[src/rtl/detector_event_builder.sv]
// Detector single-event builder: decodes timing/energy sample words, validates events and queues them in an output FIFO.
// Optional pileup rejection is enabled by defining PILEUP_REJECT_EN, which adds the npileup output.
module detector_event_builder #(
  parameter int unsigned SER_W     = 8,
  parameter int unsigned NTIME     = 2,
  parameter int unsigned NENERGY   = 8,
  parameter int unsigned E_BITS    = 12,
  parameter int unsigned CTR_BITS  = 17,
  parameter int unsigned ID_BITS   = 6,
  parameter int unsigned MAX_LEN   = 255,
  parameter int unsigned DEPTH     = 4,
  localparam int unsigned FT_BITS   = $clog2(SER_W),
  localparam int unsigned DATA_BITS = 6 + ID_BITS + NENERGY*E_BITS + CTR_BITS + FT_BITS
) (
  input  logic                     clk,
  input  logic                     rst,
  input  logic [ID_BITS-1:0]       block_id,
  input  logic [NTIME*SER_W-1:0]   time_data,
  input  logic [NENERGY*SER_W-1:0] energy_data,
  input  logic [CTR_BITS-1:0]      counter,
  input  logic                     period_done,
  input  logic                     data_ready,
  output logic                     data_valid,
  output logic [DATA_BITS-1:0]     data_out,
  output logic                     stall,
  output logic [47:0]              nsingles,
`ifdef PILEUP_REJECT_EN
  output logic [15:0]              npileup,
`endif
  output logic [15:0]              ndropped
);

  localparam int unsigned LEN_BITS = $clog2(MAX_LEN + 1);
  localparam int unsigned AW       = $clog2(DEPTH);
  localparam int unsigned TS_BITS  = CTR_BITS + FT_BITS;

  typedef enum logic [1:0] {IDLE, ACTIVE, ABORT} state_e;

  logic [NTIME-1:0]                trig_d, trig_q;
  logic [NENERGY-1:0]              full_d, full_q, active;
  logic                            act_any_d, act_any_q, start, finish;
  logic                            pulse;
  logic [FT_BITS-1:0]              pulse_fine;
  logic [NENERGY-1:0][E_BITS-1:0]  acc_d, acc_q;
  logic [E_BITS-1:0]               ebase;
  logic [E_BITS:0]                 esum;
  state_e                          state_d, state_q;
  logic [LEN_BITS-1:0]             len_d, len_q;
  logic                            tseen_d, tseen_q, aseen_d, aseen_q;
  logic                            pile_d, pile_q, etag_d, etag_q;
  logic [TS_BITS-1:0]              ts_d, ts_q;
  logic                            pend_d, pend_q, pend_tag_d, pend_tag_q;
  logic                            in_act, in_evt, ev_pulse, t_now, a_now, p_now, g_now;
  logic                            tag_set, evt_abort, evt_reject;
  logic [DEPTH-1:0][DATA_BITS-1:0] mem_d, mem_q;
  logic [DEPTH-1:0]                tagm_d, tagm_q;
  logic [AW:0]                     wptr_d, wptr_q, rptr_d, rptr_q;
  logic                            fifo_full, do_push, do_pop, do_drop;
  logic [DATA_BITS-1:0]            push_word, data_out_d, data_out_q;
  logic                            data_valid_d, data_valid_q, stall_d, stall_q;
  logic [47:0]                     nsingles_d, nsingles_q;
  logic [15:0]                     ndropped_d, ndropped_q;
`ifdef PILEUP_REJECT_EN
  logic [15:0]                     npileup_d, npileup_q;
`endif

  // Fine time of one word: bit SER_W-1 is earliest, so fine counts down from the highest set bit.
  function automatic logic [FT_BITS-1:0] ch_fine(input logic [SER_W-1:0] w);
    logic [FT_BITS-1:0] idx;
    idx = '0;
    for (int b = 0; b < SER_W; b++) if (w[b]) idx = FT_BITS'(b);
    return FT_BITS'(SER_W - 1) - idx;
  endfunction

  always_comb begin
    trig_d     = '0;
    full_d     = '0;
    pulse      = 1'b0;
    pulse_fine = '1;
    for (int i = 0; i < NTIME; i++) begin
      trig_d[i] = |time_data[i*SER_W +: SER_W];
      if (trig_d[i] && !trig_q[i]) begin
        pulse = 1'b1;
        if (ch_fine(time_data[i*SER_W +: SER_W]) < pulse_fine)
          pulse_fine = ch_fine(time_data[i*SER_W +: SER_W]);
      end
    end
    for (int j = 0; j < NENERGY; j++) full_d[j] = &energy_data[j*SER_W +: SER_W];
  end

  // Activity is stretched by one clk so start and finish never coincide.
  assign active    = full_d | full_q;
  assign act_any_d = |active;
  assign start     = act_any_d & ~act_any_q;
  assign finish    = ~act_any_d & act_any_q;

  always_comb begin
    acc_d = acc_q;
    ebase = '0;
    esum  = '0;
    for (int j = 0; j < NENERGY; j++) begin
      ebase    = start ? E_BITS'(0) : acc_q[j];
      esum     = (E_BITS+1)'(ebase) + (E_BITS+1)'($countones(energy_data[j*SER_W +: SER_W]));
      acc_d[j] = esum[E_BITS] ? '1 : esum[E_BITS-1:0];
    end
  end

  always_comb begin
    state_d    = state_q;
    len_d      = len_q;
    tseen_d    = tseen_q;
    aseen_d    = aseen_q;
    pile_d     = pile_q;
    etag_d     = etag_q;
    ts_d       = ts_q;
    pend_d     = 1'b0;
    pend_tag_d = 1'b0;
    evt_abort  = 1'b0;
    evt_reject = 1'b0;
    in_act     = (state_q == ACTIVE);
    in_evt     = in_act | ((state_q == IDLE) & start);
    ev_pulse   = in_evt & pulse;
    t_now      = (in_act & tseen_q) | ev_pulse;
    a_now      = (in_act & aseen_q) | (in_evt & (&active));
    p_now      = (in_act & pile_q) | (ev_pulse & in_act & tseen_q);
    tag_set    = in_evt & period_done & t_now & a_now;
    g_now      = (in_act & etag_q) | tag_set;
    if (ev_pulse && !(in_act && tseen_q)) ts_d = {counter, pulse_fine};
    case (state_q)
      IDLE: begin
        if (start) begin
          state_d = ACTIVE;
          len_d   = LEN_BITS'(1);
          tseen_d = t_now;
          aseen_d = a_now;
          pile_d  = p_now;
          etag_d  = g_now;
        end
      end
      ACTIVE: begin
        tseen_d = t_now;
        aseen_d = a_now;
        pile_d  = p_now;
        etag_d  = g_now;
        if (finish) begin
          state_d = IDLE;
`ifdef PILEUP_REJECT_EN
          evt_reject = p_now;
`endif
          if (t_now && a_now && !evt_reject) begin
            pend_d     = 1'b1;
            pend_tag_d = g_now;
          end
        end else if (len_q == LEN_BITS'(MAX_LEN)) begin
          state_d   = ABORT;
          evt_abort = 1'b1;
        end else begin
          len_d = len_q + LEN_BITS'(1);
        end
      end
      ABORT: if (!act_any_d) state_d = IDLE;
      default: state_d = IDLE;
    endcase
  end

  // Output FIFO, stall tracking and statistics.
  always_comb begin
    fifo_full = (wptr_q[AW] != rptr_q[AW]) && (wptr_q[AW-1:0] == rptr_q[AW-1:0]);
    do_pop    = (wptr_q != rptr_q) && data_ready;
    do_push   = pend_q && (!fifo_full || do_pop);
    do_drop   = pend_q && !do_push;
    push_word = {6'b111111, block_id, acc_q, ts_q};
    mem_d     = mem_q;
    tagm_d    = tagm_q;
    wptr_d    = wptr_q;
    rptr_d    = rptr_q;
    if (do_push) begin
      mem_d[wptr_q[AW-1:0]]  = push_word;
      tagm_d[wptr_q[AW-1:0]] = pend_tag_q;
      wptr_d                 = wptr_q + (AW+1)'(1);
    end
    if (do_pop) rptr_d = rptr_q + (AW+1)'(1);
    data_valid_d = (wptr_d != rptr_d);
    data_out_d   = (do_push && (rptr_d[AW-1:0] == wptr_q[AW-1:0])) ? push_word
                                                                  : mem_q[rptr_d[AW-1:0]];
    stall_d = stall_q;
    if (do_pop && tagm_q[rptr_q[AW-1:0]]) stall_d = 1'b0;
    if (do_drop && pend_tag_q) stall_d = 1'b0;
    if (tag_set) stall_d = 1'b1;
    if ((evt_abort || evt_reject) && g_now) stall_d = 1'b0;
    nsingles_d = nsingles_q + 48'(do_push);
    ndropped_d = (do_drop && (ndropped_q != 16'hFFFF)) ? ndropped_q + 16'd1 : ndropped_q;
`ifdef PILEUP_REJECT_EN
    npileup_d  = (evt_reject && (npileup_q != 16'hFFFF)) ? npileup_q + 16'd1 : npileup_q;
`endif
  end

  always_ff @(posedge clk or posedge rst) begin
    if (rst) begin
      trig_q       <= '0;
      full_q       <= '0;
      act_any_q    <= 1'b0;
      acc_q        <= '0;
      state_q      <= IDLE;
      len_q        <= '0;
      tseen_q      <= 1'b0;
      aseen_q      <= 1'b0;
      pile_q       <= 1'b0;
      etag_q       <= 1'b0;
      ts_q         <= '0;
      pend_q       <= 1'b0;
      pend_tag_q   <= 1'b0;
      mem_q        <= '0;
      tagm_q       <= '0;
      wptr_q       <= '0;
      rptr_q       <= '0;
      data_out_q   <= '0;
      data_valid_q <= 1'b0;
      stall_q      <= 1'b0;
      nsingles_q   <= '0;
      ndropped_q   <= '0;
`ifdef PILEUP_REJECT_EN
      npileup_q    <= '0;
`endif
    end else begin
      trig_q       <= trig_d;
      full_q       <= full_d;
      act_any_q    <= act_any_d;
      acc_q        <= acc_d;
      state_q      <= state_d;
      len_q        <= len_d;
      tseen_q      <= tseen_d;
      aseen_q      <= aseen_d;
      pile_q       <= pile_d;
      etag_q       <= etag_d;
      ts_q         <= ts_d;
      pend_q       <= pend_d;
      pend_tag_q   <= pend_tag_d;
      mem_q        <= mem_d;
      tagm_q       <= tagm_d;
      wptr_q       <= wptr_d;
      rptr_q       <= rptr_d;
      data_out_q   <= data_out_d;
      data_valid_q <= data_valid_d;
      stall_q      <= stall_d;
      nsingles_q   <= nsingles_d;
      ndropped_q   <= ndropped_d;
`ifdef PILEUP_REJECT_EN
      npileup_q    <= npileup_d;
`endif
    end
  end

  assign data_valid = data_valid_q;
  assign data_out   = data_out_q;
  assign stall      = stall_q;
  assign nsingles   = nsingles_q;
  assign ndropped   = ndropped_q;
`ifdef PILEUP_REJECT_EN
  assign npileup    = npileup_q;
`endif

endmodule

[config.mk]
export PLATFORM = ihp-sg13g2
export DESIGN_NAME = detector_event_builder
export DESIGN_NICKNAME = d
export VERILOG_FILES = /design/src/rtl/detector_event_builder.sv
export SDC_FILE = /design/constraint.sdc
export NUM_CORES = 2
export LEC_CHECK = 0
export BUFFER_PORTS_ARGS = -buffer_cell sg13g2_buf_1
export CAP_MARGIN = 30
export CORE_UTILIZATION = 45
export CTS_CLUSTER_SIZE = 5
export DETAILED_ROUTE_END_ITERATION = 6
export GPL_TIMING_DRIVEN = 0
export PLACE_DENSITY = 0.68
export SLEW_MARGIN = 40
export SYNTH_ARGS = -nofsm -noshare
export SYNTH_HDL_FRONTEND = slang
export SYNTH_SLANG_ARGS = --single-unit
[constraint.sdc]
create_clock -name clk -period 35.2 [get_ports clk]
set_input_delay 3.52 -clock clk [delete_from_list [all_inputs] [get_ports clk]]
set_output_delay 3.52 -clock clk [all_outputs]
set_load 0.005 [all_outputs]
After elaboration in Yosys (flattened, before gate mapping)
Cells that the tools add are included.
{ "totals": {"word_cells": 264, "output_inout_bits": 194, "regBits": 858, "inputBits": 107} }
{ "classes": {"n_mux": 83, "n_eq_ne": 14, "bitwise_logic": 18, "n_lt_le_gt_ge": 6, "addsub": 73, "reduce_logical": 39} }
{ "ops": {"columns": ["op", "count"], "rows": [
  ["$bwmux 512", 1],
  ["$mux 128", 3],
  ["$bmux 128 s2", 1],
  ["$demux 128 s2", 1],
  ["$mux 12", 16],
  ["$add 12x4->13", 8],
  ["$reduce_and 8->1", 9],
  ["$mux 3", 23],
  ["$add 1x1->2", 32],
  ["$add 2x2->3", 16],
  ["$add 48x1->48", 1],
  ["$add 3x3->4", 8],
  ["$mux 8", 3],
  ["$reduce_or 8->1", 3],
  ["$mux 1", 22],
  ["$add 16x1->16 const B", 1],
  ["$ne 16x16->1 const B", 1],
  ["$pmux 8 s2", 1],
  ["$logic_and 1x1->1", 15],
  ["$sub 3x3->3 const A", 4],
  ["$and 1x1->1", 11],
  ["$mux 2", 5],
  ["$lt 2x3->1 const B", 3],
  ["$add 8x1->8 const B", 1],
  ["other kinds (28)", 44]
]} }

Longest topological paths before layout
{ "logic_depth": {"depth_word": 21, "depth_mapped": 20, "mapped_depth_nobuf": 13} }

Worst setup path before layout
OpenSTA, ideal clock, no wires.
{ "synth_path": {"path_type": "in2reg", "start": "input energy_data[17]", "end": "register acc_q[28] in the netlist's numbering", "required_time_ps": 35072, "path_stages": 19, "arrival_time_ps": 5777, "setup_slack_ps": 29295, "n_path_buf": 7, "setup_ps": 128, "cell_sequence": "buf_4 > nand4_1 > o21ai_1 > or4_1 > buf_8 > o21ai_1 > buf_8 > a221oi_1 > buf_2 > mux2_1 > a221oi_1 > nand3b_1 > buf_4 > a221oi_1 > and3_1 > buf_4 > nand4_1 > buf_4 > o21ai_1"} }
{ "synth_rtl": {"columns": ["item", "line_no", "rtl"], "rows": [
  ["from (decl)", "19", "input logic [NENERGY*SER_W-1:0] energy_data,"],
  ["to (signal assigned)", "203", "acc_q <= '0;"],
  ["to (signal assigned)", "229", "acc_q <= acc_d;"],
  ["to (decl)", "44", "logic [NENERGY-1:0][E_BITS-1:0] acc_d, acc_q;"]
]} }

==> out/qor.log <==
[outcome] run status finished, violations left
[outcome] violations in the final reports max-fanout violations
[die] effective utilization at floorplan 45.5%
[sta] pins over their fanout limit 1
[sta] number of pins exceeding their max-slew limit in the final report 0
[critical_path] end point of the critical path acc_q[4]
[die] die span in x 444 um
[die] I/O Pins 301
[critical_path] chain of cells forming the critical path buf_8 -> buf_1 -> nand4_1 -> o21ai_1 -> or4_1 -> buf_8 -> o21ai_1 -> buf_8 -> buf_1 -> buf_16 -> buf_1 -> buf_8 -> buf_1 -> buf_2 -> buf_1 -> buf_2 -> buf_1 -> buf_2 -> buf_1 -> buf_1 -> buf_1 -> o21ai_1 -> o21ai_1
[critical_path] Crit path arrival time 8.23 ns
[global_routing] leftover overflow at the end of global routing 0
[clock_tree] H-tree levels 5
[detailed_routing] per-cell via count in the routed design 6.78
[synth] number of synthesis warnings 1
[detailed_routing] vias after detailed routing 29900
[synth] number of instances in the synthesized netlist 3600
[clock_tree] clock slew seen by the registers of the worst setup and hold paths 0.02 ns
[finish] Final Cell Area 89600 um^2
[place] Area after DPL 79400 um^2
[clock_tree] clock tree from TritonCTS built
[job] total of max-cap violations 0
[sta] final period utilization 22.6%
[critical_path] required time worst endpoint 35.47 ns
[clock_tree] total clock sinks 833
[clock_tree] TritonCTS Buffers 216
[clock_tree] root cell of the clock tree buf_16
[critical_path] cell repeated most along the worst path buf_1
[die] standard cell core area 165000 um^2
[synth] dominant register cell in the synthesized netlist dfrbpq_1
[sta] final sum of negative setup slack 0 ns
[finish] number of antenna repair diodes 0
[global_routing] number of antenna violations at the first check in global routing 1
[clock_tree] setup bufs post-CTS 0
[finish] final core area utilization 54.2%
[critical_path] crit path max-delay cell type buf_1
[synth] syn_area_per_cell 20.9 um^2
[detailed_routing] post-route Metal2 wirelength 80.0 mm
[sta] worst slew pin tran 0.563 ns
[power] Max rail drop VDD 0.778 mV
[die] total die area 197000 um^2
[clock_tree] number of hold buffers added after CTS 0
[global_routing] via count of the first global-routing pass 31100
[sta] final hold vios 0
[critical_path] r2r worst-path depth 21
[finish] Final Net Count 4504
[die] number of placement rows 107
[detailed_routing] average wire per standard cell 37.4 um
[detailed_routing] final wirelength 165 mm
[global_routing] largest net degree at the start of global routing 17
[finish] final std cells w/o fill 4403
[detailed_routing] count of TritonRoute iterations in the first routing pass 5
[critical_path] critical register-to-register path startpoint full_q[4]
[critical_path] endpoint class of the critical path flop
[synth] number of unique standard cell types used by synthesis 37
[die] Well-Tap Cells 0
[power] ratio of total power to cell area 38.7 nW/um^2
[synth] net count of the mapped netlist 3707
[finish] Area growth, synth to finish 19.0%
[critical_path] startpoint class of the critical path input port
[place] Cell Count Post-Placement 4179
[detailed_routing] Iteration-0 DRC Markers 1746
[critical_path] Slowest Stage Delay on Critical Path 0.45 ns
[clock_tree] insertion delay to the later sink of the worst-skew pair 0.43 ns
[sta] remaining max-slew budget at the tightest pin 77.5%
[sta] worst clock skew on the final layout 0.0315 ns
[sta] Finish-stage setup viols 0
[power] leakage component of the power 5460 nW
[clock_tree] number of gates given a new drive strength after cts 0
[critical_path] r2r setup slk 30.40 ns
[synth] portion of the post-synthesis area used by sequential elements 54.2%
[synth] area of the mapped netlist 75200 um^2
[sta] shortest clock period the worst path allows after layout 7.97 ns
[critical_path] startpoint of the worst setup timing path energy_data[18]
[sta] worst hold slack across all endpoints 0.280 ns
[place] HPWL after detailed placement 124 mm
[clock_tree] Bufs on Longest Clock Path 4
[place] GPL Wtd Cong 0.533
[synth] register bit total from synthesis 833
[global_routing] global-route wire length before repair 242 mm
[critical_path] Crit Path Class input port to flop
[finish] share of final-layout standard cells stronger than drive strength 1 8.22%
[place] number of buffers added on ports 245
[min_path] hold crit path type flop to flop
[critical_path] critical register-to-register path endpoint acc_q[4]
[sta] setup repair after global routing missed its margin no
[detailed_routing] drc violations 0
[detailed_routing] Metal4 wire len 5.02 mm
[critical_path] critical path fanouts, max 8
[die] DIE HEIGHT 444 um
[detailed_routing] remaining number of nets flagged by the antenna check after routing 0
[detailed_routing] DR WL Metal3 79.8 mm
[sta] max frequency 125 MHz
[global_routing] GRT Resource Usage Total 10.6%
==> worst min path at each step <==
| stage | endpoint | cells after the start | slack [ns] | from |
|---|---|---|---|---|
| floorplan | mem_q[276] | 2 | 0.26 | mem_q[276] |
| global placement | mem_q[311] | 2 | 0.27 | mem_q[311] |
| detailed placement | mem_q[368] | 2 | 0.28 | mem_q[368] |
| CTS | mem_q[294] | 2 | 0.28 | mem_q[294] |
| global route | mem_q[287] | 2 | 0.29 | acc_q[11] |
| finish | mem_q[294] | 2 | 0.28 | mem_q[294] |
==> power breakdown <==
group          internal [W]  total (W)  switching [W]
logic              0.000411   0.000783       0.000371
registers           0.00139    0.00140      0.0000142
clock network      0.000919    0.00128       0.000361
==> per-stage QoR <==
step / power [W] / setup slack [ns]
final: 0.00347 / 27.23
after detailed placement: 0.00218 / 26.84
after CTS: 0.00346 / 27.31
after floorplan: 0.00208 / 17.52
after global placement: 0.00223 / 11.32
after global routing: 0.00356 / 26.99
==> layout make-up <==
class                      instances  area [um^2]
fill                            8306        75700
inverter                         102          561
buffer                           441         4060
clock buffer                     223        10100
clock inverter                     1         7.26
timing repair buffer             579         4200
multi-input combinational       2224        29800
sequential                       833        40800
==> Yosys cell counts, types with 31 or more instances <==
cell      count  area (um^2)
dfrbpq_1    833        40800
nand4_1      62          675
buf_1       321         2330
o21ai_1     300         2720
nor2_1      129          936
buf_2        46          417
a21oi_1      92          835
nand2_1     326         2370
buf_4        50          726
mux4_1      124         4720
a221oi_1     47          682
and2_1       60          544
xnor2_1     123         1790
xor2_1       69         1000
nand3_1      94          853
mux2_1      532         9650
nor3_1       63          572
and3_1       31          394
inv_1       101          550
==> routing by layer <==
metal	vias to the layer above	GRT usage (%)	part of all wire (%)
Metal3	692	18.6	48
Metal1	14900	-	-
Metal4	15	0.200	3.0
Metal5	-	0	0.071
Metal2	14200	24.1	49
==> placed cells by master (no fill, tap or decap), types with 21 or more instances in the layout <==
master    Yosys  layout
mux4_1      124     124
buf_16        1     224
buf_2        46      46
and3_1       31      31
buf_4        50      50
mux2_1      532     532
nand3_1      94      94
xnor2_1     123     123
a221oi_1     47      47
buf_1       321     900
xor2_1       69      69
nor3_1       63      63
nand2b_1     21      21
o21ai_1     300     300
nor2_1      129     129
a21oi_1      92      92
dfrbpq_1    833     833
nand4_1      62      62
and2_1       60      60
nand2_1     326     326
inv_1       101     101
buf_8        23      23
==> critical path: cells and delay by family <==
family	cells	cell delay (ns)
compound gates	4	0.48
simple gates	2	0.37
buf+inv	17	3.83
==> cells by family after synthesis <==
group                  share of synthesized area (%)
AND/OR/NAND/NOR                                 10.5
flip-flops                                      54.2
multiplexers                                    19.1
buffers and inverters                           6.14
AO/OA/AOI/OAI                                   6.29
XOR/XNOR                                        3.70
==> state kept, by name (all words and copies together), names as in the netlist, 8 cells and up <==
| signal | count |
|---|---|
| acc_q | 96 |
| data_out | 123 |
| full_q | 8 |
| len_q | 8 |
| mem_q | 492 |
| ndropped | 16 |
| nsingles | 48 |
| ts_q | 20 |
Note: power is estimated with default switching activity, not from simulation.
